### src/rtl/x_top_pkg.sv
// Shared definitions for the UART memory-link server: command bytes,
// frame FSM states and the byte-counter width.
package x_top_pkg;

    localparam logic [7:0] CMD_READ  = 8'h00;
    localparam logic [7:0] CMD_WRITE = 8'h01;
    localparam logic [7:0] ACK_WRITE = 8'hA5;

    localparam int unsigned BCNT_W = 2;

    typedef enum logic [2:0] {
        IDLE,
        ADDR,
        DATA,
        MEM,
        RESP
    } state_t;

endpackage

### src/rtl/x_top_uart.sv
// 8N1 serial byte receiver and transmitter, LSB first. The bit period is
// p_clk_hz/p_baud clocks; the receiver samples at mid-bit and rejects starts
// that are no longer low at half a bit.
module x_top_uart
    import x_top_pkg::*;
#(
    parameter int unsigned p_clk_hz = 12000000,
    parameter int unsigned p_baud   = 9600
) (
    input  logic       i_clk,
    input  logic       i_nrst,
    input  logic       i_rx,
    output logic [7:0] o_rx_byte,
    output logic       o_rx_valid,
    output logic       o_rx_ferr,
    input  logic [7:0] i_tx_byte,
    input  logic       i_tx_start,
    output logic       o_tx_busy,
    output logic       o_tx
);

    localparam int unsigned BIT_CLKS  = p_clk_hz / p_baud;
    localparam int unsigned HALF_CLKS = BIT_CLKS / 2;
    localparam int unsigned CW        = $clog2(BIT_CLKS + 1);
    localparam logic [CW-1:0] BIT_LAST  = CW'(BIT_CLKS - 1);
    localparam logic [CW-1:0] HALF_LAST = CW'(HALF_CLKS - 1);

    typedef enum logic [1:0] {
        RX_IDLE,
        RX_START,
        RX_DATA,
        RX_STOP
    } rx_state_t;

    logic [2:0]    r_rx_sync;
    logic          w_rx;
    logic          w_rx_fall;
    rx_state_t     r_rx_state;
    logic [CW-1:0] r_rx_cnt;
    logic [2:0]    r_rx_bits;
    logic [7:0]    r_rx_sh;
    logic [7:0]    r_rx_byte;
    logic          r_rx_valid;
    logic          r_rx_ferr;

    logic          r_tx_busy;
    logic          r_tx;
    logic [CW-1:0] r_tx_cnt;
    logic [3:0]    r_tx_bits;
    logic [8:0]    r_tx_sh;

    assign w_rx      = r_rx_sync[1];
    assign w_rx_fall = r_rx_sync[2] & ~r_rx_sync[1];

    assign o_rx_byte  = r_rx_byte;
    assign o_rx_valid = r_rx_valid;
    assign o_rx_ferr  = r_rx_ferr;
    assign o_tx_busy  = r_tx_busy;
    assign o_tx       = r_tx;

    // Two-flop synchroniser for the serial input plus one delayed copy for edge detection
    always_ff @(posedge i_clk or negedge i_nrst) begin
        if (!i_nrst) r_rx_sync <= '1;
        else         r_rx_sync <= {r_rx_sync[1:0], i_rx};
    end

    // Receive state machine: start qualification, mid-bit data sampling, stop check
    always_ff @(posedge i_clk or negedge i_nrst) begin
        if (!i_nrst) begin
            r_rx_state <= RX_IDLE;
            r_rx_cnt   <= '0;
            r_rx_bits  <= '0;
            r_rx_sh    <= '0;
            r_rx_byte  <= '0;
            r_rx_valid <= 1'b0;
            r_rx_ferr  <= 1'b0;
        end else begin
            r_rx_valid <= 1'b0;
            r_rx_ferr  <= 1'b0;
            case (r_rx_state)
                RX_IDLE: begin
                    if (w_rx_fall) begin
                        r_rx_state <= RX_START;
                        r_rx_cnt   <= '0;
                    end
                end
                RX_START: begin
                    if (r_rx_cnt == HALF_LAST) begin
                        r_rx_cnt   <= '0;
                        r_rx_bits  <= '0;
                        r_rx_state <= w_rx ? RX_IDLE : RX_DATA;
                    end else begin
                        r_rx_cnt <= r_rx_cnt + CW'(1);
                    end
                end
                RX_DATA: begin
                    if (r_rx_cnt == BIT_LAST) begin
                        r_rx_cnt  <= '0;
                        r_rx_sh   <= {w_rx, r_rx_sh[7:1]};
                        r_rx_bits <= r_rx_bits + 3'd1;
                        if (r_rx_bits == 3'd7) r_rx_state <= RX_STOP;
                    end else begin
                        r_rx_cnt <= r_rx_cnt + CW'(1);
                    end
                end
                RX_STOP: begin
                    if (r_rx_cnt == BIT_LAST) begin
                        r_rx_cnt   <= '0;
                        r_rx_state <= RX_IDLE;
                        if (w_rx) begin
                            r_rx_byte  <= r_rx_sh;
                            r_rx_valid <= 1'b1;
                        end else begin
                            r_rx_ferr <= 1'b1;
                        end
                    end else begin
                        r_rx_cnt <= r_rx_cnt + CW'(1);
                    end
                end
                default: r_rx_state <= RX_IDLE;
            endcase
        end
    end

    // Transmit shifter: start bit driven on accept, then 8 data bits and the stop bit
    always_ff @(posedge i_clk or negedge i_nrst) begin
        if (!i_nrst) begin
            r_tx_busy <= 1'b0;
            r_tx      <= 1'b1;
            r_tx_cnt  <= '0;
            r_tx_bits <= '0;
            r_tx_sh   <= '1;
        end else if (!r_tx_busy) begin
            if (i_tx_start) begin
                r_tx_busy <= 1'b1;
                r_tx      <= 1'b0;
                r_tx_sh   <= {1'b1, i_tx_byte};
                r_tx_cnt  <= '0;
                r_tx_bits <= '0;
            end
        end else if (r_tx_cnt == BIT_LAST) begin
            r_tx_cnt <= '0;
            if (r_tx_bits == 4'd9) begin
                r_tx_busy <= 1'b0;
                r_tx      <= 1'b1;
            end else begin
                r_tx      <= r_tx_sh[0];
                r_tx_sh   <= {1'b1, r_tx_sh[8:1]};
                r_tx_bits <= r_tx_bits + 4'd1;
            end
        end else begin
            r_tx_cnt <= r_tx_cnt + CW'(1);
        end
    end

endmodule

### src/rtl/x_top_uart_server.sv
// Far-end responder of the UART memory link: decodes request frames,
// performs one access on the word-memory bus and returns the response frame.
module x_top_uart_server
    import x_top_pkg::*;
#(
    parameter int unsigned p_clk_hz  = 12000000,
    parameter int unsigned p_baud    = 9600,
    parameter int unsigned p_timeout = 100000
) (
    input  logic        i_clk,
    input  logic        i_nrst,
    input  logic        i_rx,
    output logic        o_tx,
    output logic        o_valid,
    output logic        o_rnw,
    output logic [31:0] o_addr,
    output logic [31:0] o_data,
    input  logic [31:0] i_data,
    input  logic        i_accept
);

    localparam logic [31:0] TMO_LAST = 32'(p_timeout - 1);

    logic [7:0]        w_rx_byte;
    logic              w_rx_valid;
    logic              w_rx_ferr;
    logic              w_tx_busy;
    logic [31:0]       w_rd_shift;

    state_t            r_state;
    logic [BCNT_W-1:0] r_cnt;
    logic              r_done;
    logic              r_rnw;
    logic [31:0]       r_addr;
    logic [31:0]       r_data;
    logic              r_valid;
    logic [31:0]       r_rdata;
    logic [31:0]       r_tmo;
    logic [7:0]        r_tx_byte;
    logic              r_tx_start;

    x_top_uart #(
        .p_clk_hz (p_clk_hz),
        .p_baud   (p_baud)
    ) u_uart (
        .i_clk      (i_clk),
        .i_nrst     (i_nrst),
        .i_rx       (i_rx),
        .o_rx_byte  (w_rx_byte),
        .o_rx_valid (w_rx_valid),
        .o_rx_ferr  (w_rx_ferr),
        .i_tx_byte  (r_tx_byte),
        .i_tx_start (r_tx_start),
        .o_tx_busy  (w_tx_busy),
        .o_tx       (o_tx)
    );

    assign w_rd_shift = r_rdata >> {r_cnt, 3'b000};

    assign o_valid = r_valid;
    assign o_rnw   = r_rnw;
    assign o_addr  = r_addr;
    assign o_data  = r_data;

    // Frame FSM: command/address/data collection with inter-byte timeout,
    // memory handshake, then back-to-back response bytes
    always_ff @(posedge i_clk or negedge i_nrst) begin
        if (!i_nrst) begin
            r_state    <= IDLE;
            r_cnt      <= '0;
            r_done     <= 1'b0;
            r_rnw      <= 1'b1;
            r_addr     <= '0;
            r_data     <= '0;
            r_valid    <= 1'b0;
            r_rdata    <= '0;
            r_tmo      <= '0;
            r_tx_byte  <= '0;
            r_tx_start <= 1'b0;
        end else begin
            r_tx_start <= 1'b0;
            case (r_state)
                IDLE: begin
                    r_tmo <= '0;
                    if (w_rx_valid && (w_rx_byte == CMD_READ || w_rx_byte == CMD_WRITE)) begin
                        r_rnw   <= (w_rx_byte == CMD_READ);
                        r_cnt   <= '0;
                        r_state <= ADDR;
                    end
                end
                ADDR: begin
                    if (w_rx_valid) begin
                        r_addr <= {w_rx_byte, r_addr[31:8]};
                        r_tmo  <= '0;
                        r_cnt  <= r_cnt + BCNT_W'(1);
                        if (r_cnt == '1) begin
                            if (r_rnw) begin
                                r_valid <= 1'b1;
                                r_state <= MEM;
                            end else begin
                                r_state <= DATA;
                            end
                        end
                    end else if (w_rx_ferr || r_tmo == TMO_LAST) begin
                        r_tmo   <= '0;
                        r_state <= IDLE;
                    end else begin
                        r_tmo <= r_tmo + 32'd1;
                    end
                end
                DATA: begin
                    if (w_rx_valid) begin
                        r_data <= {w_rx_byte, r_data[31:8]};
                        r_tmo  <= '0;
                        r_cnt  <= r_cnt + BCNT_W'(1);
                        if (r_cnt == '1) begin
                            r_valid <= 1'b1;
                            r_state <= MEM;
                        end
                    end else if (w_rx_ferr || r_tmo == TMO_LAST) begin
                        r_tmo   <= '0;
                        r_state <= IDLE;
                    end else begin
                        r_tmo <= r_tmo + 32'd1;
                    end
                end
                MEM: begin
                    if (r_valid && i_accept) begin
                        if (r_rnw) r_rdata <= i_data;
                        r_valid <= 1'b0;
                        r_cnt   <= '0;
                        r_done  <= 1'b0;
                        r_state <= RESP;
                    end
                end
                RESP: begin
                    // A start strobe in flight has not yet raised busy, so wait it out
                    if (!r_tx_start && !w_tx_busy) begin
                        if (r_done) begin
                            r_state <= IDLE;
                        end else begin
                            r_tx_start <= 1'b1;
                            r_tx_byte  <= r_rnw ? w_rd_shift[7:0] : ACK_WRITE;
                            r_cnt      <= r_cnt + BCNT_W'(1);
                            r_done     <= !r_rnw || (r_cnt == '1);
                        end
                    end
                end
                default: r_state <= IDLE;
            endcase
        end
    end

endmodule

### config.mk
export PLATFORM = asap7
export DESIGN_NAME = x_top_uart_server
export DESIGN_NICKNAME = d
export VERILOG_FILES = /design/src/rtl/x_top_pkg.sv /design/src/rtl/x_top_uart.sv /design/src/rtl/x_top_uart_server.sv
export SDC_FILE = /design/constraint.sdc
export NUM_CORES = 1
export LEC_CHECK = 0
export BUFFER_PORTS_ARGS = -buffer_cell BUFx2_ASAP7_75t_R
export CORE_MARGIN = 1
export CORE_UTILIZATION = 65
export CORNER = TC
export CTS_CLUSTER_SIZE = 10
export DETAILED_ROUTE_END_ITERATION = 8
export MAX_ROUTING_LAYER = M5
export PLACE_DENSITY = 0.86
export SLEW_MARGIN = 15
export SYNTH_ARGS = -nofsm -noshare
export SYNTH_HDL_FRONTEND = slang
export SYNTH_SLANG_ARGS = --single-unit
### constraint.sdc
# times in ps, capacitances in fF
create_clock -name i_clk -period 720 [get_ports i_clk]
set_input_delay 72 -clock i_clk [delete_from_list [all_inputs] [get_ports i_clk]]
set_output_delay 72 -clock i_clk [all_outputs]
set_load 0.5 [all_outputs]
# --- Word level (Yosys, flattened, before mapping) ---
# Cells that the tools add are included.
# Widths: inputs -> output; s select.
classes:
  add_sub_neg: 6
  n_shift: 1
  eq_ne: 35
  magnitude_cmp: 0
  bitwise_logic: 3
  div: 0
  mux: 73
  multipliers: 0
  n_reduce_logical: 35
op_table:
  columns: ["op", "count"]
  rows:
  - ["$mux 11", 6]
  - ["$mux 32", 2]
  - ["$pmux 32 s2", 1]
  - ["$mux 9", 4]
  - ["$mux 3", 11]
  - ["$pmux 11 s3", 1]
  - ["$add 32x1->32 const B", 1]
  - ["$eq 32x17->1 const B", 1]
  - ["$shr 32x5->8", 1]
  - ["$mux 1", 26]
  - ["$add 11x1->11 const B", 2]
  - ["$eq 11x11->1 const B", 2]
  - ["$mux 2", 11]
  - ["$ne 2x2->1 const B", 10]
  - ["$reduce_and 3->1", 6]
  - ["$mux 4", 4]
  - ["$ne 2x1->1 const B", 8]
  - ["$pmux 2 s4", 2]
  - ["$pmux 3 s5", 1]
  - ["$reduce_and 6->1", 2]
  - ["$eq 11x10->1 const B", 1]
  - ["$reduce_and 2->1", 5]
  - ["$eq 8x1->1 const B", 1]
  - ["$logic_not 8->1", 1]
  - ["27 further kinds", 43]
word_totals:
  mem_count: 0
  elab_cells: 177
  latchBits: 0
  mem_bits_ro: 0
  input_bits: 36
  ff_bits: 208
  ramBits: 0

# --- Depth between registers and ports, before layout ---
# Gate-level depths: netlist of the first run.
logic_depth:
  depth_word: 5
  ltp_mapped: 8
  depth_no_buf: 6

# --- By module ---
# From an unflattened synthesis of the first run, not the netlist that was laid out.
unflattened:
  cells_unflattened: 1016
  hier_area_um2: 154.184
modules_own_cells:
  columns: ["module", "cells_per_inst", "instances", "area_per_inst_um2"]
  rows:
  - ["x_top_uart_server", 710, 1, 107.688]
  - ["x_top_uart", 306, 1, 46.496]

# --- Least setup slack after synthesis of the first run ---
# No wires, ideal clock.
synth_path:
  path_type: "register to register"
  startpoint: "register r_tmo[7]"
  endpoint: "register r_tmo[29]"
  arrival_ps: 331.6
  n_path_buf: 1
  synth_period_minus_slack_ps: 350.1
  required_time_ps: 701.5
  path_slack_ps: 369.9
  stages_incl_launch_ff: 8
  cell_sequence: "DFFASRHQNx1 OR5x1 OR4x1 BUFx6f OR3x1 OR4x1 XOR2x2 AND2x4"
synth_between:
  elab_chain_len: 5
  elab_cells_between_ends: 6
  classes_between: "1 x add/sub; 1 x eq/ne; 3 x mux; 1 x reduce/logical"
synth_rtl:
  columns: ["element", "line", "source"]
  rows:
  - ["start, declared", "x_top_uart_server.sv:38", "logic [31:0] r_tmo;"]
  - ["start signal, assigned", "x_top_uart_server.sv:108", "r_tmo <= r_tmo + 32'd1;"]
  - ["start signal, assigned", "x_top_uart_server.sv:124", "r_tmo <= r_tmo + 32'd1;"]
  - ["branches (longest 2 deep; another with $add 32x1->32)", null, null]
  - ["$mux 32 (*)", "x_top_uart_server.sv:104, x_top_uart_server.sv:120", null]
  - ["$mux 32 (*)", "x_top_uart_server.sv:92", "if (w_rx_valid) begin"]
  - ["$pmux 32 s2 (*)", "x_top_uart_server.sv:82", "case (r_state)"]
# Mark *: on every way between the ends.
# A chain may end at the register's enable or synchronous reset.

# --- Worst setup path in the final report of the first run ---
layout_path:
  startpoint: "register r_state[2]"
  endpoint: "register r_addr[28] (netlist: o_addr[28])"
layout_between:
  elab_chain_len: 2
layout_rtl:
  columns: ["element", "line", "source"]
  rows:
  - ["start, declared", "x_top_uart_server.sv:30", "state_t r_state;"]
  - ["start signal, assigned", "x_top_uart_server.sv:69", "r_state <= IDLE;"]
  - ["start signal, assigned", "x_top_uart_server.sv:88", "r_state <= ADDR;"]
  - ["start signal, assigned", "x_top_uart_server.sv:99", "r_state <= MEM;"]
  - ["$eq 3x1->1", "x_top_uart_server.sv:82", null]
  - ["$reduce_and 2->1 (no line)", null, null]
  - ["end signal, assigned", "x_top_uart_server.sv:93", "r_addr <= {w_rx_byte, r_addr[31:8]};"]
  - ["end, declared", "x_top_uart_server.sv:34", "logic [31:0] r_addr;"]
# No other way between the ends.

==> summary by stage, run 1 <==
CTS
In this run the number of H-tree levels came out at 1. The clock net sink count is 207. TritonCTS built the clock tree. The buffer levels on the longest clock path is 3. The clock transition at the registers of the reported paths is 15 ps. At the later pin of the worst-skew pair, clock insertion delay measures 97 ps. Gates resized during post-CTS repair numbered 0. Buffers inserted during clock tree synthesis total 25. The tree is rooted in a BUFx4.

Pwr
The logic gate share of total power is 9.8%. In this run, flip-flops and latches consume 43.6% of the power. The total net switching power is 148 uW.

The internal power is 358 uW. Net switching is 29.2% of the power. The power density normalized to cell area is 2950 nW/um^2. Per report_power, the clock group accounts for 46.6% of the total. The reported leakage power is 0.135 uW. The worst-case IR drop observed on VDD is 0.00141 V.

Floorplanning
The floorplan die height is 17.1 um. The die width is 17.1 um. In this run the standard cell core region covers 223 um^2.

The floorplan step defined a die boundary enclosing 291 um^2. The number of rows created at floorplan is 55. In this run the count of I/O pins placed on the die edge is 103. The starting utilization of the core area is 66.0%.

Yosys
The post-synthesis cell area is 147 um^2. The number of instances in the synthesized netlist is 990. A synthesized cell averages 0.149 um^2. Of the synthesized area, sequential elements account for 53.3%. The warning count from the yosys run is 1. The number of unique standard cell types used by synthesis is 32. The most used flip-flop cell after synthesis is DFFASRHQNx1. For this run, asynchronously set or reset flops after synthesis account for 100%. The number of storage elements in the synthesis netlist is 207.

Timing
At the pin with the least slew margin, the transition time is 232 ps. Based on the critical path, the design can be clocked at up to 2130 MHz. The final number of hold-violating endpoints is 0. The accumulated negative setup slack is 0 ps. Setup violations remaining at the end of the flow were counted as 0.

Setup repair after global routing left no endpoint under its margin. Final hold analysis gives a worst-case slack of 10.7 ps. The clock skew after layout is 7.28 ps. The smallest setup slack after layout is 249 ps. The routed design could run at a clock period as short as 471 ps.

The final count of pins violating max slew was 0. The worst-case headroom to the max-slew limit is 27.4%. Of the available clock period, the critical path in the final layout requires 65.4%.

Worst hold path
The kind of path behind the tightest hold check is in2reg. The worst hold path passes through 3 cells. The origin of the worst min-delay path is i_rx.

Worst setup path
Of all nets on the critical path, the largest fanout is 26. The critical path is of the reg2reg type. The slowest stage of the critical path belongs to the cell DFFASRHQNx1.

Walking the worst path, the cells encountered are INVx1 > OR3x1 > NOR2x1 > BUFx3 > NAND2x1 > OA21x2. The launch point of the worst path is r_state[2]. The beginning of the worst register-to-register path is r_state[2]. Measured in cells, the most critical reg-to-reg path has a length of 6.

STA classifies the critical path endpoint as a flip-flop. The startpoint type of the worst setup path is a flip-flop. The arrival time of data at the critical path endpoint is 548 ps. The required time reported for the critical path endpoint is 797 ps. In this design, the stage delay of the slowest critical-path cell is 99 ps.

Layout
The share of cells above drive strength 1 is 29.0%. Summing all flip-flop and latch instances after layout gives 78.5 um^2. The growth of design area from synthesis to finish is 16.5%. The number of antenna diodes in the final layout is 0. Once layout is done, the placed cells without fillers occupy 172 um^2. The net count of the finished layout is 1356. The area taken by multi-input logic gates is 59.3 um^2. The count of non-filler cells in the finished layout is 1435. The filler cells instantiated in the layout total 1074.

Global routing
The global routing usage summed across all routing layers is 13.8%. For this run the aggregate overflow at the end of global routing stands at 0. The pin count of the biggest net entering global routing is 130. The number of global-route vias before repair is 8869. The first-pass GRT wire length is 4150 um.

Detailed routing
The vias after detailed routing is 9827. The count of nets left with antenna violations once routing finished came out at 0. The first detailed-routing pass ran for 4 iterations. The detail-routed via count per cell is 6.85.

After detailed routing, the average wire length per cell comes to 1.75 um. Wires add up to 2510 um. After detailed routing, the number of remaining DRC violations is 0.

The iteration-0 DRC count of the detailed router is 344.

Run status
The flow ran to the end, and the final reports show no timing, DRC or antenna violations.

Placement
At the end of routability-driven placement, the weighted congestion stood at 0.583. The half-perimeter wire length after placement is 1730 um. In this run, placement finished with an instance count of 1367. The worst setup timing slack at the placement stage is 259 ps. The quantity of I/O buffers inserted on ports is 102. The cell area after placement is 164 um^2.

Job
The tool flagged a number of max-cap violations equal to 0.
path summary, 6_finish.rpt:
check                                 endpoint  slack, ps
min in group asynchronous   u_uart.r_tx_cnt[8]         12
setup reg to reg                    o_addr[28]        249
setup / recovery                    o_addr[28]        249
hold / removal             u_uart.r_rx_sync[0]         11
max in group asynchronous  u_uart.r_rx_sync[0]        496
hold reg to reg            u_uart.r_rx_sync[1]         50
synth_stat cells, types with 7 or more instances:
cell           n  area [um^2]
OAI21x1       18         2.10
NAND2x1       87         7.61
OR2x2         15         1.31
XOR2x2        21         3.37
AND2x2        51         4.46
AND4x1        11         1.12
OR3x1         60         5.25
AOI21x1       20         2.33
OA211x2       30         3.50
AND5x1         7        0.816
AND3x1        31         2.71
OR4x1         30         3.06
DFFASRHQNx1  207         78.5
OA21x2        84         8.57
AO21x1        65         5.69
INVx1        135         5.90
NOR2x1        46         4.02
BUFx2         45         3.28
power groups by stage:
| stage | sequential (uW) | combinational (uW) | clock [uW] |
|---|---|---|---|
| final | 221 | 49.4 | 236 |
| after global routing | 221 | 52.3 | 248 |
| after CTS | 220 | 48.9 | 237 |
| after detailed placement | 225 | 45.7 | 0 |
| after global placement | 225 | 45.2 | 0 |
| after floorplan | 224 | 34.3 | 0 |
kinds of logic after synthesis:
| family | share of synthesized area, % |
|---|---|
| DFF | 53.3 |
| and+or+nand+nor | 21.2 |
| other | 0.0297 |
| xor gates and xnor gates | 2.83 |
| buffers and inverters | 6.38 |
| AOI/OAI and AO/OA | 16.3 |
cell usage in the layout (no fill, tap or decap), drive strengths merged, types with 2 or more instances in the layout:
cell type / count
AND2: 52
AND3: 31
AND4: 11
AND5: 7
AO21: 65
AO22: 3
AO32: 5
AOI21: 20
AOI211: 2
BUF: 173
DFFASRHQN: 207
INV: 138
NAND2: 87
NOR2: 46
OA21: 84
OA211: 30
OAI21: 18
OR2: 15
OR3: 60
OR4: 30
OR5: 3
TIEHI: 207
XNOR2: 5
XOR2: 21
per-layer routing:
layer / GRT usage, % / wire length [um] / vias to the layer above
M1: - / - / 3729
M2: 26.7 / 890 / 5350
M3: 21.1 / 1230 / 676
M4: 2.41 / 311 / 72
M5: 2.28 / 72 / 0
M6: - / 0 / 0
M7: - / 0 / -
critical path: cells and delay by family, from the launching register on:
kind                   cells  cell delay (ps)
AOI/OAI and AO/OA          1               24
buffers and inverters      2              113
and+or+nand+nor            3              199
DFF                        1               99
registers in the layout (all words and copies together) (netlist names), 11 cells and up:
register,cells
r_rdata,32
u_uart.r_rx_cnt,11
o_addr,32
r_tmo,32
u_uart.r_tx_cnt,11
o_data,32
final cells by class:
type / count / share of cell area [%]
Clock buffer: 30 / 2.75
Clock inverter: 2 / 0.102
Inverter: 136 / 3.48
Multi-Input combinational cell: 600 / 34.6
Sequential cell: 207 / 45.7
Tap cell: 110 / 1.87
Tie cell: 207 / 5.28
Timing Repair Buffer: 143 / 6.21
timing repair:
| action | CTS | global route |
|---|---|---|
| hold endpoints to repair | 37 | 2 |
| hold buffers | 35 | 1 |
| setup buffers | 0 | 0 |
through the flow:
stage / power (uW) / utilization [%]
floorplan: 259 / -
detailed placement: 271 / 73.6
global placement: 270 / 73.6
global route: 521 / 77.0
finish: 506 / 77.0
CTS: 506 / 76.9
No activity file was read; power rests on OpenSTA's default activity.
==> run 2: changes to the inputs <==
--- a/config.mk
+++ b/config.mk
@@ -7,12 +7,12 @@
 export LEC_CHECK = 0
 export BUFFER_PORTS_ARGS = -buffer_cell BUFx2_ASAP7_75t_R
 export CORE_MARGIN = 1
-export CORE_UTILIZATION = 65
+export CORE_UTILIZATION = 60
 export CORNER = TC
 export CTS_CLUSTER_SIZE = 10
 export DETAILED_ROUTE_END_ITERATION = 8
 export MAX_ROUTING_LAYER = M5
-export PLACE_DENSITY = 0.86
+export PLACE_DENSITY = 0.8
 export SLEW_MARGIN = 15
 export SYNTH_ARGS = -nofsm -noshare
 export SYNTH_HDL_FRONTEND = slang
==> constraint.sdc (replaced) <==
# times in ps, capacitances in fF
create_clock -name i_clk -period 435 [get_ports i_clk]
set_input_delay 43.5 -clock i_clk [delete_from_list [all_inputs] [get_ports i_clk]]
set_output_delay 43.5 -clock i_clk [all_outputs]
set_load 0.5 [all_outputs]
==> run 2 against run 1 <==
The flow now finishes with violations (hold timing). Setup slack got worse by 200 ps. Combinational power rose by 82%. Sequential power rose by 65%. Critical path depth did not move. Die area rose by 7.3%. Critical endpoint is now r_tmo[31]. Highest routed layer unchanged.
==> summary by stage, run 2 (synthesis gave the netlist of run 1 again) <==
Timing
The accumulated negative setup slack is 0 ps. The worst pin sits at a relative slew slack of 24.8%. The final number of setup-violating endpoints is 0.

On the final layout, the worst clock skew is 7.29 ps. The final count of pins violating max slew is 0. The routed design could run at a clock period as short as 390 ps. The peak clock frequency supported by timing is 2560 MHz.

On the final layout, the worst hold slack is -3.82 ps. The final critical path takes up 89.8% of the cycle. The final number of hold-violating endpoints is 2. The slew of the pin with the lowest slew margin is 241 ps. Setup repair after global routing left no endpoint under its margin.

Floorplanning
The die outline area is 312 um^2. The floorplan step set the die width to 17.7 um. The floorplan die height is 17.7 um.

The core box area is 240 um^2. The number of rows created at floorplan is 57. During I/O placement, the number of pins put on the boundary was 103. For this configuration, the core starts out at a cell density of 61.3%.

Pwr
The switching share of power is 28.9%. Per report_power, the combinational group accounts for 10.4% of the total. The fraction of power consumed by sequential logic is 42.4%. In this run the power spent charging and discharging nets is 249 uW. In this run the static leakage power is 0.144 uW.

The power density normalized to cell area is 4840 nW/um^2. Per report_power, the clock group accounts for 47.2% of the total. Internal power comes to 612 uW. The worst-case vdd ir drop is 0.00303 V.

CTS
Buffers added to address setup during post-CTS repair amount to 0. The number of gates resized after CTS was 0. After clock tree synthesis, the clock-pin slew on the worst setup and hold paths is 15 ps. The CTS tree is done. Counting along the longest clock path gives a buffer depth of 3. CTS saw 207 sinks.

The number of clock buffers added by TritonCTS is 25. The later-pin clock latency in the skew report is 97 ps. In this run the number of H-tree levels came out at 1.

The root buffer cell chosen for the clock tree is BUFx4.

Layout
The growth of design area from synthesis to finish is 20.8%. The post-layout utilization of the core is 74.1%. The area occupied by registers is 78.5 um^2. The area taken by multi-input logic gates is 59.3 um^2.

The count of filler cells inserted in the layout is 1177. Of the cells placed in the final design, the portion with a size suffix greater than 1 is 33.0%. The post-layout net count is 1432.

In the layout the commonest cells are 210 x BUFx2, 207 x DFFASRHQNx1, 207 x TIEHIx1, 135 x INVx1, 87 x NAND2x1. The number of antenna diodes in the final layout is 0. The library cell used most frequently in the layout, excluding fill and tap cells, is BUFx2.

Placement
The quantity of I/O buffers inserted on ports is 102. The wire-length estimate of the detail-placed layout is 1760 um. The final weighted congestion of routability-driven global placement is 0.597.

Run status
The checks that failed: hold timing. The run finished, with violations left.

Detailed routing
The detail-routed via count per cell is 6.88. The pre-antenna-repair detailed-routing pass consisted of 4 iterations. In the final routing, the length of wire on M2 measures 948 um. After detailed routing, the number of remaining DRC violations is 0. The average wire per cell in the routed design is 1.81 um.

The top metal layer carrying routed signals is M5. The total length of routed wires is 2750 um. In the detailed route, the total length drawn on M4 is 354 um. The iteration-0 DRC count of the detailed router is 336.

The number of nets still failing antenna checks after routing is 0. The routed layout has 10500 vias. The total M3 wirelength after detailed routing is 1390 um.

Worst setup path
The required time reported for the critical path endpoint is 510 ps. The largest fanout of any net on the critical path is 11. The most critical setup path has its endpoint at r_tmo[31]. The endpoint kind of the worst setup timing path is a flip-flop. The most numerous cell type found on the critical path is OR4x1. The largest delay contributor family on the critical path is simple AND/OR/NAND/NOR gates.

The beginning of the worst register-to-register path is r_tmo[0]. The most critical setup path has its startpoint at r_tmo[0]. STA classifies the critical path startpoint as a flip-flop. In this run the critical register-to-register path is captured at r_tmo[31]. The critical path in this run is classified as reg2reg. In this run the number of cells on the critical path is 6. The logic depth of the worst register-to-register path is 6. Together, buffers and inverters on the worst path number 0. For this run, the slowest stage of the critical path takes 77 ps. Walking the worst path, the cells encountered are OR5x1 > OR4x1 > OR4x1 > OR4x1 > XOR2x2 > AND2x2. The arrival time of data at the critical path endpoint is 466 ps. The slowest library cell on the worst path is DFFASRHQNx1.

The worst reg-to-reg setup slack is 45 ps.

Global routing
The global routing usage summed across all routing layers is 14.1%. The number of global-route vias before repair is 9485. The pin count of the biggest net entering global routing is 69. The first global-routing pass estimated 4510 um of wire.

The global-route congestion overflow total is 0.

Job
The number of maximum-capacitance constraint violations is 0.

Worst hold path
The tightest min-delay check is of the in2async type.
run 2: changes by cell type in the layout (fill, tap and decap cells not counted):
cell	previous run	this run
BUFx2	140	210
BUFx3	4	10
BUFx6f	0	5
BUFx10	1	0
BUFx8	24	25
INVx5	1	0
run 2: per-layer routing:
layer,track usage [%],vias up
M4,2.29,78
M7,-,-
M6,-,0
M2,27.1,5753
M3,21.9,740
M5,1.98,0
M1,-,3885
run 2: how the worst min path moves through the flow:
| stage | endpoint | slack, ps | from | cells after the start |
|---|---|---|---|---|
| final | r_tmo[1] | -4 | i_nrst | 3 |
| after CTS | r_rdata[26] | 0.01 | i_data[26] | 4 |
| after detailed placement | u_uart.r_rx_sync[1] | 48 | u_uart.r_rx_sync[0] | 1 |
| after global routing | r_rdata[27] | 2 | i_data[27] | 4 |
| after floorplan | o_rnw | 17 | i_nrst | 0 |
| after global placement | u_uart.r_rx_sync[1] | 47 | u_uart.r_rx_sync[0] | 1 |
run 2: layout make-up:
class / instances / share of cell area (%)
multi-input cells: 600 / 33.3
well taps: 114 / 1.87
clock inverters: 1 / 0.0410
flip-flops and latches: 207 / 44.1
tie cells: 207 / 5.09
inverters: 136 / 3.35
clock buffers: 35 / 2.92
repair buffers: 219 / 9.28
run 2: tightest hold or removal path, stage by stage:
cell and delay [ps]:
BUFx2 13, BUFx2 16, BUFx5 38
run 2: through the flow:
| stage | total power, uW | setup slack (ps) | std cells | instance area (um^2) | hold slack (ps) |
|---|---|---|---|---|---|
| 2_1_floorplan | 428 | 84.9 | 1196 | 156 | 16.8 |
| 3_3_place_gp | 448 | 56.5 | 1381 | 165 | 47.4 |
| 3_5_place_dp | 449 | 52.9 | 1381 | 165 | 48.1 |
| 4_1_cts | 861 | 48.7 | 1512 | 177 | 0.0131 |
| 5_1_grt | 889 | 39.7 | 1519 | 178 | 2.08 |
| 6_report | 862 | 44.6 | 1519 | 178 | -3.82 |
run 2: what timing repair did:
item                                    CTS  global route
endpoints found under the setup margin    0             0
endpoints found under the hold margin   109             7
hold buffers                             95             7
run 2: power groups by stage:
stage	Combinational, uW	Sequential (uW)	Clock [uW]
2_1_floorplan	56.7	371	0
3_3_place_gp	75.5	373	0
3_5_place_dp	76.3	373	0
4_1_cts	87.2	365	409
5_1_grt	94.8	365	429
6_report	90.0	365	407
==> run 3: changes to the inputs <==
--- a/config.mk
+++ b/config.mk
@@ -6,13 +6,17 @@
 export NUM_CORES = 1
 export LEC_CHECK = 0
 export BUFFER_PORTS_ARGS = -buffer_cell BUFx2_ASAP7_75t_R
+export CELL_PAD_IN_SITES_DETAIL_PLACEMENT = 1
+export CELL_PAD_IN_SITES_GLOBAL_PLACEMENT = 2
+export CORE_ASPECT_RATIO = 1.75
 export CORE_MARGIN = 1
-export CORE_UTILIZATION = 60
+export CORE_UTILIZATION = 41
 export CORNER = TC
 export CTS_CLUSTER_SIZE = 10
 export DETAILED_ROUTE_END_ITERATION = 8
+export GPL_ROUTABILITY_DRIVEN = 1
 export MAX_ROUTING_LAYER = M5
-export PLACE_DENSITY = 0.8
+export PLACE_DENSITY = 0.79
 export SLEW_MARGIN = 15
 export SYNTH_ARGS = -nofsm -noshare
 export SYNTH_HDL_FRONTEND = slang
==> run 3 against run 2 <==
The run now ends clean. Worst hold slack gained 9.3 ps. Non-clock buffer count down 30. Via count is 5.9% lower. Clock power grew 46%. Combinational power is 0.9% lower. Global-route usage down 3.3 points. Critical path depth rose by 1.
==> summary by stage, run 3 (synthesis gave the netlist of run 1 again) <==
Run status
The run finished with clean final reports.

Detailed routing
Dividing the detail-routed via count by the number of cells gives 6.35. In the final routing, the length of wire on M2 measures 1100 um. The first detailed-routing pass took 3 iterations. The number of nets still failing antenna checks after routing is 0. After detailed routing, the average wire length per cell comes to 1.91 um. The total length of routed wires is 2960 um. The first routing iteration left 255 violations. The vias after detailed routing is 9839. The post-route DRC violation count is 0.

The routed design uses 171 um of M4 wire. The total M3 wirelength after detailed routing is 1620 um.

Layout
In the layout the commonest cells are 207 x DFFASRHQNx1, 207 x TIEHIx1, 172 x BUFx2, 135 x INVx1, 87 x NAND2x1. The number of diodes is 0. The multi-input combinational cells in the finished layout cover a total of 59.3 um^2.

The share of cells above drive strength 1 is 31.1%. The count of filler cells inserted in the layout is 2419. The final layout contains 1401 nets. The area occupied by registers is 78.5 um^2. The growth of design area from synthesis to finish is 22.6%.

Pwr
The internal power is 768 uW. Summed over all cells, the static leakage comes to 0.146 uW. The logic gate share of total power is 8.5%.

For this design the total switching power over the nets is 281 uW. The clock network is responsible for 56.5% of the overall power. The switching share of power is 26.8%. In this run the power density over the cells is 5810 nW/um^2. Of the total power, registers draw 35.0%. The worst-case vdd ir drop is 0.00237 V. The completed layout was analyzed and its total power is 1050 uW.

Timing
Setup repair after global routing left no endpoint under its margin. The smallest setup slack after layout is 62.5 ps. The final number of hold-violating endpoints was 0. The accumulated negative setup slack is 0 ps.

The peak clock frequency supported by timing is 2680 MHz. The share of the cycle needed by the critical path after routing is 85.6%. Clock skew on the completed layout was measured at 8.09 ps. At the pin with the least slew margin, the transition time is 198 ps. The final number of setup-violating endpoints is 0. The worst-case headroom to the max-slew limit is 38.0%. The final critical delay including setup and external delays is 372 ps. The final count of pins violating max slew is 0.

Placement
Before CTS, the worst setup slack after placement is 65.4 ps. The half-perimeter wire length after placement is 2010 um. The quantity of I/O buffers inserted on ports is 102. Routability-driven placement finished with a final weighted congestion of 0.571.

Global routing
Across every metal layer, demand over resource in global routing totals 10.8%. The first global-routing pass estimated 4850 um of wire. Entering global routing, the biggest net connects 75 pins. After global routing the overflow that remains totals 0.

The number of global-route vias before repair is 9851.

CTS
After clock tree synthesis, the repair step resized 0 gates. CTS placed an instance of BUFx8 at the clock tree root. The later-pin clock latency in the skew report is 91 ps. The CTS tree is done. The clock transition at the registers of the reported paths is 11 ps.

The number of buffers added for setup after CTS is 0. In this run the number of H-tree levels came out at 1. No sink is reached through more buffers than the 3 on the longest clock path. Buffers inserted during clock tree synthesis total 24. For this design, the sink count on the clock tree is 207.

Floorplanning
The boundary pin count is 103. The core box area is 354 um^2. The die is 27.1 um tall. For this configuration, the core starts out at a cell density of 41.6%.

The number of rows created at floorplan is 92. The die outline area is 442 um^2. From left edge to right edge, the die measures 16.3 um.

Worst setup path
The endpoint identified for the worst register-to-register timing path is r_tmo[22]. The endpoint kind of the worst setup timing path is a flip-flop. The worst reg-to-reg setup slack is 63 ps. At the worst endpoint, the arrival time is 443 ps.

The critical path in this run is classified as reg2reg. STA classifies the critical path startpoint as a flip-flop. The largest fanout of any net on the critical path is 7.

The required time reported for the critical path endpoint is 505 ps. The beginning of the worst register-to-register path is r_tmo[2]. The logic depth of the worst register-to-register path is 7.

Job
Max-cap violations in this run came to 0.

Worst hold path
The worst hold path belongs to the class in2async.
[run 3: routing by layer]
metal | part of all wire, % | vias up | track usage [%]
M7 | 0 | - | -
M6 | 0 | 0 | -
M5 | 2.3 | 0 | 1.78
M4 | 5.8 | 67 | 1.76
M3 | 55 | 305 | 18.9
M2 | 37 | 5653 | 17.5
M1 | - | 3814 | -
[run 3: worst max-delay path: stages (launching register included)]
cell         delay (ps)
DFFASRHQNx1          72
OR5x1                64
OR4x1                52
BUFx3                33
OR4x1                44
OR3x1                33
XOR2x2               34
AND2x2               19
[run 3: repair_timing]
item | CTS | global route
endpoints found under the hold margin | 104 | 0
endpoints found under the setup margin | 0 | 0
hold buffers | 71 | 0
[run 3: worst max path at each step]
stage	from	endpoint	cells past startpoint	slack, ps
2_1_floorplan	r_tmo[7]	r_tmo[29]	7	85
3_3_place_gp	r_tmo[0]	r_tmo[22]	7	66
3_5_place_dp	r_tmo[2]	r_tmo[22]	7	65
4_1_cts	r_tmo[7]	r_tmo[22]	7	60
5_1_grt	r_tmo[0]	r_tmo[22]	7	53
6_report	r_tmo[2]	r_tmo[22]	7	63
[run 3: final cells by class]
| class | count | area share [%] |
|---|---|---|
| Clock buffer | 26 | 4.31 |
| Inverter | 136 | 3.30 |
| Multi-Input combinational cell | 600 | 32.9 |
| Sequential cell | 207 | 43.5 |
| Tap cell | 184 | 2.97 |
| Tie cell | 207 | 5.02 |
| Timing Repair Buffer | 189 | 8.03 |
[run 3: power by group through the flow]
| stage | combinational (uW) | sequential (uW) | clock (uW) |
|---|---|---|---|
| 2_1_floorplan | 56.7 | 371 | 0 |
| 3_3_place_gp | 77.0 | 373 | 0 |
| 3_5_place_dp | 77.5 | 373 | 0 |
| 4_1_cts | 88.6 | 367 | 604 |
| 5_1_grt | 95.1 | 367 | 623 |
| 6_report | 89.2 | 367 | 593 |
[run 3: per-stage QoR]
stage	area [um^2]	hold WS [ps]	std cells	utilization [%]
detailed placement	168	48.4	1452	47.3
global placement	168	48.7	1452	47.3
global route	180	3.64	1549	51.0
CTS	180	0.991	1549	51.0
finish	180	5.53	1549	51.0
floorplan	156	16.8	1196	-
